## config.mk

```make
export PLATFORM = asap7
export DESIGN_NAME = burst_main_decoder
export DESIGN_NICKNAME = d
export VERILOG_FILES = /design/src/rtl/burst_main_decoder.sv
export SDC_FILE = /design/constraint.sdc
export NUM_CORES = 1
export LEC_CHECK = 0
export BUFFER_PORTS_ARGS = -buffer_cell BUFx2_ASAP7_75t_R
export CORE_MARGIN = 0.5
export CORE_UTILIZATION = 50
export CORNER = TC
export CTS_CLUSTER_DIAMETER = 50
export DETAILED_ROUTE_END_ITERATION = 10
export HOLD_SLACK_MARGIN = 6.0
export PLACE_DENSITY = 0.81
export RECOVER_POWER = 25
export SLEW_MARGIN = 20
export SYNTH_ARGS = -nofsm -noshare
export SYNTH_HDL_FRONTEND = slang
export SYNTH_SLANG_ARGS = --single-unit
```

## constraint.sdc

```tcl
# times in ps, capacitances in fF
create_clock -name clk -period 520 [get_ports clk]
set_input_delay 52 -clock clk [delete_from_list [all_inputs] [get_ports clk]]
set_output_delay 52 -clock clk [all_outputs]
set_load 1 [all_outputs]
```

## src/rtl/burst_main_decoder.sv

```systemverilog
// burst_main_decoder
//   Registered main decoder with a multi-channel colour burst sequencer.
//   An accepted instruction is decoded into datapath controls that appear
//   one cycle later. A colour LD/ST with multi=1 walks channels
//   1..NUM_CHANNELS against the pixel memory and holds fetch until the
//   burst completes.
//
//   Optional feature macro: MAIN_DECODER_BURST_TIMEOUT_EN
//     defined   : per-beat watchdog aborts a stuck burst and pulses err
//     undefined : no watchdog, err tied low, a burst waits indefinitely
//
//   Ports
//     clk, rst         clock, asynchronous active-high reset
//     valid            instruction present on tipo/op/Inm/multi
//     tipo, op, Inm    instruction type, operation, immediate bit
//     multi            burst request (colour LD/ST only)
//     mem_ready        pixel memory completed the current beat
//     RegWrite, ImmSrc, ALUSrc, MemWrite, ResultSrc, Branch, ALUOp
//                      datapath controls
//     chan             colour channel accessed (0 = none)
//     stall            hold fetch while not idle
//     done             one-cycle pulse at burst completion
//     err              one-cycle pulse at burst timeout
module burst_main_decoder #(
    parameter  int unsigned NUM_CHANNELS   = 3,
    parameter  int unsigned TIMEOUT_CYCLES = 16,
    localparam int unsigned CH_W           = $clog2(NUM_CHANNELS + 1)
) (
    input  logic            clk,
    input  logic            rst,
    input  logic            valid,
    input  logic [1:0]      tipo,
    input  logic [1:0]      op,
    input  logic            Inm,
    input  logic            multi,
    input  logic            mem_ready,
    output logic            RegWrite,
    output logic [1:0]      ImmSrc,
    output logic            ALUSrc,
    output logic            MemWrite,
    output logic            ResultSrc,
    output logic            Branch,
    output logic [1:0]      ALUOp,
    output logic [CH_W-1:0] chan,
    output logic            stall,
    output logic            done,
    output logic            err
);

    localparam logic [1:0] S_IDLE  = 2'b00;
    localparam logic [1:0] S_ISSUE = 2'b01;
    localparam logic [1:0] S_BURST = 2'b10;

    // Elaboration-time parameter sanity checks
    if (NUM_CHANNELS < 3) begin : g_bad_channels
        $error("burst_main_decoder: NUM_CHANNELS must be at least 3");
    end
    if (TIMEOUT_CYCLES < 1) begin : g_bad_timeout
        $error("burst_main_decoder: TIMEOUT_CYCLES must be at least 1");
    end

    logic [1:0]      r_state;
    logic [1:0]      w_state_nxt;
    logic            w_regwrite_nxt;
    logic            w_alusrc_nxt;
    logic            w_memwrite_nxt;
    logic            w_resultsrc_nxt;
    logic            w_branch_nxt;
    logic [1:0]      w_aluop_nxt;
    logic [CH_W-1:0] w_chan_nxt;
    logic            w_done_nxt;
    logic            w_colour;
    logic            w_start_burst;
    logic            w_last_beat;

`ifdef MAIN_DECODER_BURST_TIMEOUT_EN
    localparam int unsigned CNT_W = $clog2(TIMEOUT_CYCLES + 1);
    logic [CNT_W-1:0] r_cnt;
    logic [CNT_W-1:0] w_cnt_nxt;
    logic             w_err_nxt;
    logic             w_timeout;
`endif

    // Colour LD (tipo 01) and colour ST (tipo 11) share tipo[0]=1 with op!=0
    assign w_colour      = tipo[0] && (op != 2'b00);
    assign w_start_burst = multi && w_colour;
    assign w_last_beat   = (chan == CH_W'(NUM_CHANNELS));

    // No immediate extension modes exist in this generation
    assign ImmSrc = 2'b00;

`ifdef MAIN_DECODER_BURST_TIMEOUT_EN
    assign w_timeout = !mem_ready && (r_cnt == CNT_W'(TIMEOUT_CYCLES - 1));
`endif

    // Next-state and next-output decode
    always_comb begin
        w_state_nxt     = S_IDLE;
        w_regwrite_nxt  = 1'b0;
        w_alusrc_nxt    = 1'b0;
        w_memwrite_nxt  = 1'b0;
        w_resultsrc_nxt = 1'b0;
        w_branch_nxt    = 1'b0;
        w_aluop_nxt     = 2'b00;
        w_chan_nxt      = '0;
        w_done_nxt      = 1'b0;
`ifdef MAIN_DECODER_BURST_TIMEOUT_EN
        w_cnt_nxt       = '0;
        w_err_nxt       = 1'b0;
`endif
        case (r_state)
            S_IDLE: begin
                if (valid) begin
                    w_state_nxt = w_start_burst ? S_BURST : S_ISSUE;
                    case (tipo)
                        2'b00: begin
                            w_regwrite_nxt = 1'b1;
                            w_alusrc_nxt   = Inm;
                            w_aluop_nxt    = 2'b10;
                        end
                        2'b01: begin
                            w_regwrite_nxt = 1'b1;
                            w_alusrc_nxt   = Inm;
                            if (op != 2'b00) begin
                                w_resultsrc_nxt = 1'b1;
                                // A burst always starts at channel 1 regardless of op
                                w_chan_nxt = w_start_burst ? CH_W'(1) : CH_W'(op);
                            end
                        end
                        2'b10: begin
                            if (op == 2'b10) begin
                                w_aluop_nxt = 2'b01;
                            end else begin
                                w_branch_nxt = 1'b1;
                            end
                        end
                        default: begin
                            w_alusrc_nxt = Inm;
                            if (op == 2'b00) begin
                                w_branch_nxt   = 1'b1;
                                w_regwrite_nxt = 1'b1;
                                w_aluop_nxt    = 2'b01;
                            end else begin
                                w_memwrite_nxt = 1'b1;
                                w_chan_nxt     = w_start_burst ? CH_W'(1) : CH_W'(op);
                            end
                        end
                    endcase
                end
            end
            S_ISSUE: begin
                w_state_nxt = S_IDLE;
            end
            S_BURST: begin
                if (mem_ready && w_last_beat) begin
                    w_done_nxt = 1'b1;
`ifdef MAIN_DECODER_BURST_TIMEOUT_EN
                end else if (w_timeout) begin
                    w_err_nxt = 1'b1;
`endif
                end else begin
                    // Hold beat controls; only the channel advances on a handshake
                    w_state_nxt     = S_BURST;
                    w_regwrite_nxt  = RegWrite;
                    w_alusrc_nxt    = ALUSrc;
                    w_memwrite_nxt  = MemWrite;
                    w_resultsrc_nxt = ResultSrc;
                    w_branch_nxt    = Branch;
                    w_aluop_nxt     = ALUOp;
                    w_chan_nxt      = mem_ready ? (chan + CH_W'(1)) : chan;
`ifdef MAIN_DECODER_BURST_TIMEOUT_EN
                    w_cnt_nxt       = mem_ready ? '0 : (r_cnt + CNT_W'(1));
`endif
                end
            end
            default: begin
                w_state_nxt = S_IDLE;
            end
        endcase
    end

    // State and output registers
    always_ff @(posedge clk or posedge rst) begin
        if (rst) begin
            r_state   <= S_IDLE;
            RegWrite  <= 1'b0;
            ALUSrc    <= 1'b0;
            MemWrite  <= 1'b0;
            ResultSrc <= 1'b0;
            Branch    <= 1'b0;
            ALUOp     <= 2'b00;
            chan      <= '0;
            stall     <= 1'b0;
            done      <= 1'b0;
        end else begin
            r_state   <= w_state_nxt;
            RegWrite  <= w_regwrite_nxt;
            ALUSrc    <= w_alusrc_nxt;
            MemWrite  <= w_memwrite_nxt;
            ResultSrc <= w_resultsrc_nxt;
            Branch    <= w_branch_nxt;
            ALUOp     <= w_aluop_nxt;
            chan      <= w_chan_nxt;
            stall     <= (w_state_nxt != S_IDLE);
            done      <= w_done_nxt;
        end
    end

`ifdef MAIN_DECODER_BURST_TIMEOUT_EN
    // Per-beat watchdog counter and timeout pulse
    always_ff @(posedge clk or posedge rst) begin
        if (rst) begin
            r_cnt <= '0;
            err   <= 1'b0;
        end else begin
            r_cnt <= w_cnt_nxt;
            err   <= w_err_nxt;
        end
    end
`else
    assign err = 1'b0;
`endif

endmodule

```

# --- Yosys cells after proc, flatten, opt, wreduce, memory -nomap -nowiden ---
# Index checks and enable logic that the tools add are counted.
totals:
  inputBits: 10
  word_cells: 69
  regBits: 13
classes:
  reduce_logical: 11
  addsub: 1
  n_mux: 40
  n_eq_ne: 7
op_table:
  columns: ["operator", "n"]
  rows:
  - ["2-bit two-way mux", 11]
  - ["1-bit two-way mux", 17]
  - ["2-bit one-hot mux with 2 select lines", 4]
  - ["1-bit one-hot mux with 2 select lines", 7]
  - ["2-bit == test (second input constant)", 4]
  - ["2-bit zero test", 3]
  - ["2-bit one-hot mux with 3 select lines", 1]
  - ["2-bit nonzero test", 2]
  - ["2-bit OR reduction", 2]
  - ["1-bit logical AND", 3]
  - ["3-bit != test (second input constant)", 1]
  - ["3-bit OR reduction", 1]
  - ["2-bit by 1-bit adder with 2-bit output (second input constant)", 1]
  - ["2-bit by 1-bit == test with 1-bit output (second input constant)", 1]
  - ["2-bit != test (second input constant)", 1]

# --- Logic depth before layout (Yosys ltp) ---
# Gate-level depths: netlist (run 1).
logic_depth:
  word_depth: 8
  depth_mapped: 4
  ltp_nobuf: 4

# --- Worst setup path after synthesis (run 1) ---
# Ideal clock, no wire load.
synth_timing:
  path_type: "register -> register"
  from: "register r_state[0]"
  to: "register chan[0]"
  setup_slack_ps: 331.0
  required_ps: 511.7
  setup_ps: 8.3
  arrival_ps: 180.6
  synth_period_minus_slack_ps: 189.0
  n_path_buf: 0
  stages_incl_launch_ff: 5
  cell_sequence: "DFFASRHQNx1 -> AND3x4 -> OA211x2 -> OA21x2 -> OA21x2"
synth_between:
  elab_chain_cells: 2
  word_cells_on_any_way: 4
  classes_between: "2 x eq/ne; 1 x mux; 1 x reduce/logical"
synth_rtl:
  columns: ["element", "line_no", "text"]
  rows:
  - ["from (decl)", "62", "logic [1:0] r_state;"]
  - ["from (signal assigned)", "196", "r_state <= w_state_nxt;"]
  - ["2-bit == test / 2-bit zero test (equally long branches)", "111", "case (r_state)"]
  - ["2-bit one-hot mux with 2 select lines / 3-bit != test (equally long branches)", null, null]
  - ["to (signal assigned)", "203", "chan <= w_chan_nxt;"]
  - ["to (decl)", "44", "output logic [CH_W-1:0] chan,"]
# Parallel ways exist; a longest one is shown, timed or not.
# A chain may end at the register's enable or synchronous reset.

# --- Worst setup path after layout (run 1) ---
layout_timing:
  from: "register chan[0]"
  to: "output port chan[0]"
# No word-level cell between the ends.

==> results of run 1 <==
-- per-layer routing --
layer | routed length, um | share of wire [%] | vias to the layer above | global-route usage, %
M7 | 0 | 0 | - | 0
M3 | 91 | 55 | 61 | 16.61
M5 | 6 | 3.6 | 0 | 3.680
M2 | 52 | 31 | 386 | 16.12
M4 | 16 | 9.6 | 11 | 2.473
M6 | 0 | 0 | 0 | 0
M1 | - | - | 269 | -
-- worst paths after layout --
kind                            cells after the start  endpoint  startpoint  slack, ps
worst max-delay path                                2   chan[0]     chan[0]        301
worst min-delay path                                2      done   mem_ready         26
worst max register to register                      3  ALUOp[1]     chan[0]        321
worst min register to register                      2  ALUOp[1]    ALUOp[1]         69
max in group asynchronous                           2  ALUOp[1]         rst        465
min in group asynchronous                           2  RegWrite         rst         30
-- sequential cells by signal, summed over array words and instances (netlist names) --
name / flops
ALUOp: 2
chan: 2
r_state: 2
ALUSrc: 1
Branch: 1
MemWrite: 1
RegWrite: 1
ResultSrc: 1
done: 1
stall: 1
-- area by class of cell --
class	instances	area [um^2]
sequential	13	4.928
fill	106	4.797
multi-input combinational	31	3.266
timing repair buffer	20	1.458
tap	30	0.8748
inverter	17	0.7436
tie	16	0.6998
clock buffer	4	0.2916
-- cells in the mapped netlist --
library cell  number
AO21x1             6
AND4x2             1
NOR2x1             2
XNOR2x2            1
OA21x2             4
TIEHIx1            1
OAI21x1            1
OR3x1              1
AND3x1             1
NAND2x1            2
AND2x2             2
OA211x2            2
AND3x4             1
AND4x1             1
AO32x1             6
BUFx2              3
DFFASRHQNx1       13
TIELOx1            1
INVx1             17
-- cell families (layout without fill, tap and decap cells) --
kind of cell    after synthesis  in the layout  synth area share, %
compound gates               19             19                21.45
xor+xnor                      1              1                1.735
buf+inv                      20             41                10.41
flops                        13             13                53.31
other cells                   2             16               0.9464
simple gates                 11             11                12.15
-- report_power, final --
part | internal (mW) | total, mW | switching (mW) | leakage, nW
logic | 0.0117 | 0.0237 | 0.0119 | 5.45
registers | 0.0267 | 0.0297 | 0.00300 | 1.97
clock network | 0.00781 | 0.0171 | 0.00931 | 0.273
total | 0.0462 | 0.0705 | 0.0243 | 7.70
-- critical path, cell delays in order (launching register included) --
cell and delay (ps):
DFFASRHQNx1 80, INVx1 22, BUFx2 23
-- cell usage in the layout, fill, tap and decap left out, types with 2 or more instances in the layout --
cell type     n
INVx1        17
NOR2x1        2
OA211x2       2
DFFASRHQNx1  13
TIEHIx1      13
AND2x2        2
OA21x2        4
AO21x1        6
AO32x1        6
NAND2x1       2
TIELOx1       3
BUFx2        24
==> impl_summary.txt, run 1 <==
----------------------------------------------------
[Clock tree]
  Resized cells post-CTS ... 0
  Number of H-tree levels ... 1
  Number of buffers inserted by hold repair at cts ... 0
  CTS Root Cell ... BUFx2
  Setup fix buffers added after clock tree synthesis ... 0
  TritonCTS clock tree ... built
  Max Buffers Root-to-Sink ... 2
  Reg clk slew, reported paths ... 24 ps
  TritonCTS Sinks ... 13
  Number of buffers created by CTS ... 3
  Insertion delay to the later sink of the worst-skew pair ... 41 ps

[Final layout]
  Layout area overhead ... 32.65%
  Core utilization of the finished layout ... a little under three quarters
  Post-route cell area ... 12.26 um^2
  Fin nets ... 112
  Antenna diode count ... 0
  Share of post-route cells with drive strength above 1 ... 34.65%
  Non-filler cells, final ... about 130

[Global route]
  Pin count of the biggest net entering global routing ... 14
  Total congestion overflow after global routing ... 0
  Via count of the first global-routing pass ... around 700
  Tot GR Track Use ... 7.911%
  Global-route wire length before repair ... 276 um

[Yosys]
  Gate Count Post-Synth ... 66
  Post-synth top area share ... 53.31%
  Flip-flop and latch count after synthesis ... 13
  Post-synthesis cell area ... between 9 and 10 um^2
  Cell types with the largest area share after synthesis ... DFFASRHQNx1 (53%), INVx1 (8.0%), AO32x1 (7.6%), AO21x1 (5.7%), OA21x2 (4.4%)
  Biggest area consumer among synthesized cells ... DFFASRHQNx1
  Syn. warnings ... 1
  Average cell area after synthesis ... 0.1401 um^2
  Sequential-to-total area share from yosys stat ... 53.31%
  Count of distinct cell types in the synthesized netlist ... 19

[Placement]
  Post-detailed-placement cell area ... 11.97 um^2
  Cells after DPL ... 127
  Final GP Congestion ... 0.5085
  HPWL after detailed placement ... 131.8 um
  Port Buffers ... 20
  Post-placement setup slack ... 324.2 ps

[Worst setup path]
  Critical path launch point type ... flip-flop
  Max FO, Critical Path ... 5
  Path type of the worst setup path ... flip-flop to output pin
  Data required, critical path ... 468 ps
  Arrival time reported for the critical path endpoint ... 167 ps
  Critical path endpoint category ... output pin

[Routing]
  Via density ... 5.550
  Total number of vias ... 727
  Post-route DRC violation count ... 0
  Total length of routed wires ... approximately 170 um
  Initial detailed-routing violation count ... 11
  Number of search-and-repair iterations in the first detailed-routing pass ... 2
  Detail Route Antenna Nets ... 0
  Routed length per instance ... between 1 and 1.5 um

[STA]
  F_max ... 4572 MHz
  Hold WS ... about 26 ps
  Setup total negative slack ... 0 ps
  Worst setup margin ... 301.3 ps
  Final count of pins violating max slew ... 0
  RSZ-0062 raised after global routing ... no
  Period utilization ... 42.06%
  Transition time of the tightest slew-check pin ... ~110 ps
  Fin. Hold Viols ... 0
  Setup Skew ... roughly 3.2 ps
  Rel. slew slack ... 66.24%
  Endpoints failing setup ... 0
  Min Clock Period, post-route ... 218.7 ps

[Power]
  Leak Pwr ... 7.697 nW
  Peak supply drop ... 1245 uV
  Cell area power density ... about 5700 mW/mm^2
  Total power ... 0.07048 mW

[Hold path]
  Type of the most critical hold path ... input pin to flip-flop

[Die]
  Die outline width ... 5.299 um
  Starting density of the core ... 54.19%
  Core outline area ... between 15 and 20 um^2
  Top Ports ... 24
  Site row count ... 15
  Vertical extent of the die ... 5.299 um
  Die ar. ... 28.08 um^2

[Job]
  Max-Cap Viols ... 0

[Run status]
  Outcome ... finished, final reports clean

----------------------------------------------------
(Power assumes the default switching activity.)
==> inputs of run 2 (changes only) <==
--- a/config.mk
+++ b/config.mk
@@ -7,12 +7,12 @@
 export LEC_CHECK = 0
 export BUFFER_PORTS_ARGS = -buffer_cell BUFx2_ASAP7_75t_R
 export CORE_MARGIN = 0.5
-export CORE_UTILIZATION = 50
+export CORE_UTILIZATION = 44
 export CORNER = TC
 export CTS_CLUSTER_DIAMETER = 50
 export DETAILED_ROUTE_END_ITERATION = 10
 export HOLD_SLACK_MARGIN = 6.0
-export PLACE_DENSITY = 0.81
+export PLACE_DENSITY = 0.76
 export RECOVER_POWER = 25
 export SLEW_MARGIN = 20
 export SYNTH_ARGS = -nofsm -noshare
==> constraint.sdc (replaced) <==
# times in ps, capacitances in fF
create_clock -name clk -period 186 [get_ports clk]
set_input_delay 18.6 -clock clk [delete_from_list [all_inputs] [get_ports clk]]
set_output_delay 18.6 -clock clk [all_outputs]
set_load 1 [all_outputs]
==> run 2 against run 1 <==
Against the previous run: global-route usage fell by 0.099 points; final area rose by 8.6%; combinational power rose to 3.7 times the previous value; clock power rose to 2.8 times the previous value; power rose to 3.1 times the previous value; die area rose by 11%; first-iteration DRC count rose by 45%; the run now ends with negative setup slack unresolved; non-clock buffer count rose by 10; largest cell class unchanged; sequential power rose to 2.7 times the previous value; via count rose by 4.5%; count of clock-buffer cells in the layout did not move; sequential share of layout area fell by 3.2 points.
==> impl_summary.txt, run 2 (same netlist as run 1, synthesis figures left out) <==
----------------------------------------------------
[Global route]
  M2 usage ... around 17%
  Total congestion overflow after global routing ... 0
  Pin count of the biggest net entering global routing ... 14
  Grt M4 use ... 1.765%
  M3 layer usage reported by global route ... between 10% and 20%
  Gr busiest metal ... M2
  Global-route wire length before repair ... between 200 and 300 um
  Via count of the first global-routing pass ... approximately 760
  Tot GR Track Use ... under 10%

[Power]
  Leak Pwr ... around 9.2 nW
  Register share of total power ... 37.3%
  Peak supply drop ... approximately 5900 uV
  Net Switching ... 0.07200 mW
  Clock group share of total power ... roughly 23%
  Total power ... 0.2156 mW
  Cell area power density ... between 15000 and 20000 mW/mm^2
  Internal power ... approximately 0.14 mW
  Switching share of total power ... about a third
  Gate power share ... 40.2%

[Hold path]
  Type of the most critical hold path ... input pin to flip-flop

[Worst setup path]
  Critical path buffer and inverter count ... 0
  Data required, critical path ... 223 ps
  Path type of the worst setup path ... flip-flop to flip-flop
  Arrival time reported for the critical path endpoint ... 226 ps
  CP most frequent cell ... OA21x2
  Crit-path cells ... AND3x4 -> OA211x2 -> OA21x2 -> OA21x2
  Largest stage delay on the critical path ... 67 ps
  Critical path endpoint category ... flip-flop
  Delay-heaviest family, CP ... compound AO/OA/AOI/OAI gates
  Critical path launch point type ... flip-flop
  Max FO, Critical Path ... 4
  Highest-delay cell along the critical path ... DFFASRHQNx1

[Routing]
  Total length of routed wires ... 169 um
  Number of search-and-repair iterations in the first detailed-routing pass ... 3
  Post-route DRC violation count ... 0
  Via density ... between 5 and 6
  Initial detailed-routing violation count ... 16
  Total number of vias ... 760
  Detail Route Antenna Nets ... 0
  Routed length per instance ... approximately 1.2 um

[Clock tree]
  Insertion delay to the later sink of the worst-skew pair ... between 40 and 50 ps
  Reg clk slew, reported paths ... roughly 24 ps
  CTS Root Cell ... BUFx2
  Number of buffers created by CTS ... 3
  Max Buffers Root-to-Sink ... 2
  Number of H-tree levels ... 1
  TritonCTS Sinks ... 13
  TritonCTS clock tree ... built

[Die]
  Top Ports ... 24
  Die outline width ... 5.583 um
  Starting density of the core ... a little under half
  Vertical extent of the die ... 5.583 um
  Site row count ... 16
  Die ar. ... 31.17 um^2
  Core outline area ... 19.60 um^2

[STA]
  Endpoints failing setup ... 1
  Transition time of the tightest slew-check pin ... 110.6 ps
  Fin. Hold Viols ... 0
  Rel. slew slack ... approximately 65%
  Final count of pins violating max slew ... 0
  Setup Skew ... 3.012 ps
  Hold WS ... ~10 ps
  F_max ... around 5300 MHz
  RSZ-0062 raised after global routing ... yes
  Worst setup margin ... -3.481 ps
  Min Clock Period, post-route ... 189.5 ps
  Period utilization ... 101.9%

[Final layout]
  Fin nets ... 122
  Commonest non-fill, non-tap cells in the layout ... BUFx2 (28), INVx1 (17), DFFASRHQNx1 (13), TIEHIx1 (13)
  Commonest non-fill, non-tap cell in the layout ... BUFx2
  Antenna diode count ... 0
  Share of post-route cells with drive strength above 1 ... 40.54%
  Layout area overhead ... 44.00%
  Regs by FF count ... ALUOp: 2 flops, chan: 2 flops, r_state: 2 flops

[Placement]
  HPWL after detailed placement ... about 130 um
  Port Buffers ... 20
  Final GP Congestion ... around 0.52

[Run status]
  Violations in the final reports ... negative setup slack
  Outcome ... finished, violations left

[Job]
  Max-Cap Viols ... 0

----------------------------------------------------
==> run 2: cell count changes in the layout (fill, tap and decap cells not counted) <==
cell    before  now
AND2x2       2    1
BUFx2       24   28
AND2x4       0    1
BUFx3        0    4
BUFx6f       0    2
==> run 2: power groups by stage <==
stage | logic, mW | registers (mW) | clock network, mW
CTS | 0.0824 | 0.0801 | 0.0486
finish | 0.0866 | 0.0805 | 0.0485
global placement | 0.0803 | 0.0816 | 0
global route | 0.0909 | 0.0812 | 0.0516
detailed placement | 0.0806 | 0.0820 | 0
floorplan | 0.0467 | 0.0839 | 0
==> run 2: final cells by class <==
type | count | area [um^2]
clock buffers | 4 | 0.2916
fillers | 109 | 6.284
inverters | 17 | 0.7436
multi-input cells | 31 | 3.324
flip-flops and latches | 13 | 4.928
well taps | 32 | 0.9331
tie cells | 16 | 0.6998
repair buffers | 30 | 2.391
==> run 2: metrics by stage <==
| stage | area [um^2] | utilization [%] | TNS, ps | worst slack (ps) | cells |
|---|---|---|---|---|---|
| floorplan | 9.856 | - | -2.966 | -2.966 | 80 |
| global route | 13.31 | 67.93 | -5.787 | -5.787 | 143 |
| detailed placement | 12.61 | 64.36 | 0 | 0.5595 | 135 |
| finish | 13.31 | 67.93 | -3.481 | -3.481 | 143 |
| CTS | 13.19 | 67.34 | -3.017 | -3.017 | 143 |
| global placement | 12.61 | 64.36 | 0 | 4.121 | 135 |
==> run 2: per-layer routing <==
metal	routed length [um]	share of wire (%)	vias to the layer above
M2	62	37	409
M3	86	51	46
M1	-	-	289
M7	0	0	-
M4	13	7.7	16
M6	0	0	0
M5	7	4.1	0
==> run 2: timing repair <==
action                     in CTS  in global routing
resized for setup               0                  2
setup buffers                   0                  1
pin swaps                       0                  3
hold endpoints to repair       18                  0
setup endpoints to repair       1                  5
hold buffers                    4                  0
cloned                          0                  0
==> run 2: worst paths after layout <==
check                           start  cells after the start  slack (ps)       end
setup reg to reg           r_state[0]                      4          -3   chan[0]
min in group asynchronous         rst                      3          15     stall
max in group asynchronous         rst                      3         145  MemWrite
hold / removal              mem_ready                      3          10      done
hold reg to reg              ALUOp[1]                      2          68  ALUOp[1]
setup / recovery           r_state[0]                      4          -3   chan[0]
==> run 2: worst reg2reg max path: cells and delay by family, from the launching register on <==
kind,cells,stage delay (ps)
simple gates,1,35
compound gates,3,83
flops,1,67
==> inputs of run 3 (changes only) <==
--- a/config.mk
+++ b/config.mk
@@ -12,7 +12,7 @@
 export CTS_CLUSTER_DIAMETER = 50
 export DETAILED_ROUTE_END_ITERATION = 10
 export HOLD_SLACK_MARGIN = 6.0
-export PLACE_DENSITY = 0.76
+export PLACE_DENSITY = 0.74
 export RECOVER_POWER = 25
 export SLEW_MARGIN = 20
 export SYNTH_ARGS = -nofsm -noshare
==> run 3 against run 2 <==
Against the previous run: the flow still finishes with violations (negative setup slack); via count decreased by 0.66%; sequential power decreased by 0.6%; utilization increased by 0.60 points; global-route usage decreased by 0.18 points; count of clock-buffer cells in the layout unchanged; flip-flop and latch count unchanged; combinational power increased by 3.9%; first-iteration DRC count increased by 25%; final area increased by 0.88%; largest cell class unchanged; largest power group unchanged.
==> impl_summary.txt, run 3 (same netlist as run 1, synthesis figures left out) <==
----------------------------------------------------
[Run status]
  Outcome ... finished, violations left
  Violations in the final reports ... negative setup slack

[Placement]
  Final GP Congestion ... 0.4992
  Port Buffers ... 20
  HPWL after detailed placement ... 127.1 um
  Post-placement setup slack ... -0.05182 ps

[Worst setup path]
  Critical path launch point type ... flip-flop
  Delay-heaviest family, CP ... compound AO/OA/AOI/OAI gates
  Max FO, Critical Path ... 4
  Arrival time reported for the critical path endpoint ... around 230 ps
  Crit-path cells ... AND3x4 -> OA211x2 -> OA21x2 -> OA21x2
  Highest-delay cell along the critical path ... DFFASRHQNx1
  Path type of the worst setup path ... flip-flop to flip-flop
  Largest stage delay on the critical path ... approximately 66 ps
  Data required, critical path ... 222 ps
  Critical path buffer and inverter count ... 0
  Critical path endpoint category ... flip-flop
  CP most frequent cell ... OA21x2

[Die]
  Top Ports ... 24
  Starting density of the core ... between 40% and 50%
  Site row count ... 16
  Die outline width ... 5.583 um
  Vertical extent of the die ... 5.583 um
  Die ar. ... 31.17 um^2
  Core outline area ... 19.60 um^2

[Clock tree]
  CTS Root Cell ... BUFx2
  Number of buffers created by CTS ... 3
  Number of H-tree levels ... 1
  TritonCTS Sinks ... 13
  Max Buffers Root-to-Sink ... 2
  TritonCTS clock tree ... built
  Reg clk slew, reported paths ... 23 ps
  Insertion delay to the later sink of the worst-skew pair ... 41 ps

[STA]
  Worst setup margin ... -4.345 ps
  F_max ... 5254 MHz
  Endpoints failing setup ... 1
  RSZ-0062 raised after global routing ... yes
  Setup total negative slack ... -4.345 ps
  Fin. Hold Viols ... 0
  Rel. slew slack ... 66.40%
  Min Clock Period, post-route ... around 190 ps
  Final count of pins violating max slew ... 0
  Period utilization ... 102.3%
  Setup Skew ... 3.150 ps
  Transition time of the tightest slew-check pin ... 107.5 ps

[Routing]
  Initial detailed-routing violation count ... 20
  Total routed wire length on the M2 layer ... 59 um
  Via density ... 5.207
  Number of search-and-repair iterations in the first detailed-routing pass ... 3
  Routed length per instance ... approximately 1.2 um
  Total number of vias ... 755
  Wire length on M4 ... approximately 18 um
  Total length of routed wires ... about 170 um
  Detail Route Antenna Nets ... 0
  Post-route DRC violation count ... 0
  DR WL M3 ... 81 um

[Job]
  Max-Cap Viols ... 0

[Power]
  Cell area power density ... 16190 mW/mm^2
  Peak supply drop ... 5940 uV
  Leak Pwr ... roughly 9.3 nW

[Hold path]
  Type of the most critical hold path ... input pin to flip-flop

[Final layout]
  Fin nets ... 124
  Antenna diode count ... 0
  Commonest non-fill, non-tap cell in the layout ... BUFx2
  Commonest non-fill, non-tap cells in the layout ... BUFx2 (28), INVx1 (17), DFFASRHQNx1 (13), TIEHIx1 (13), BUFx3 (7)
  Core utilization of the finished layout ... between 60% and 70%
  Regs by FF count ... ALUOp: 2 flops, chan: 2 flops, r_state: 2 flops
  Share of post-route cells with drive strength above 1 ... 41.59%
  Layout area overhead ... 45.26%

[Global route]
  Total congestion overflow after global routing ... 0
  Global-route wire length before repair ... 278 um
  Pin count of the biggest net entering global routing ... 14
  Tot GR Track Use ... 7.630%
  Via count of the first global-routing pass ... 729

----------------------------------------------------
run 3: repair_timing:
item / in CTS / in global routing
endpoints found under the hold margin: 18 / 0
resized for setup: 0 / 1
setup buffers: 0 / 3
hold buffers: 4 / 0
endpoints found under the setup margin: 1 / 6
run 3: through the flow:
stage / cell area, um^2 / cells / hold WS (ps) / power, mW
after floorplan: 9.856 / 80 / 21.96 / 0.1306
after global placement: 12.52 / 134 / 42.10 / 0.1614
after detailed placement: 12.52 / 134 / 41.93 / 0.1622
after CTS: 13.11 / 142 / 10.84 / 0.2104
after global routing: 13.43 / 145 / 8.158 / 0.2264
final: 13.43 / 145 / 11.92 / 0.2173
run 3: final cells by class:
type	count	area [um^2]
multi-input combinational	31	3.324
tie	16	0.6998
inverter	17	0.7436
clock buffer	4	0.2916
tap	32	0.9331
sequential	13	4.928
timing repair buffer	32	2.508
fill	103	6.167
run 3: tightest hold or removal path, delay by kind of cell:
| family | cells | cell delay (ps) |
|---|---|---|
| buf+inv | 2 | 33 |
| simple gates | 1 | 17 |
run 3: where the power goes:
part           internal [mW]  switching, mW
combinational         0.0498         0.0403
sequential            0.0745        0.00549
clock                 0.0218         0.0255
run 3: worst paths after layout:
kind | startpoint | endpoint | slack (ps) | depth (start not counted)
worst max-delay path | r_state[0] | chan[0] | -4 | 4
worst min-delay path | mem_ready | done | 12 | 3
worst max register to register | r_state[0] | chan[0] | -4 | 4
worst min register to register | Branch | Branch | 67 | 2
max in group asynchronous | rst | chan[1] | 147 | 3
min in group asynchronous | rst | ALUOp[0] | 14 | 3
run 3: routing by layer:
layer  global-route usage, %  part of all wire (%)  vias to the layer above
M3                     15.05                    49                       55
M5                     4.414                   4.8                        0
M1                         -                     -                      293
M4                     2.941                    11                       15
M2                     15.38                    35                      392
M6                         0                     0                        0
M7                         0                     0                        -
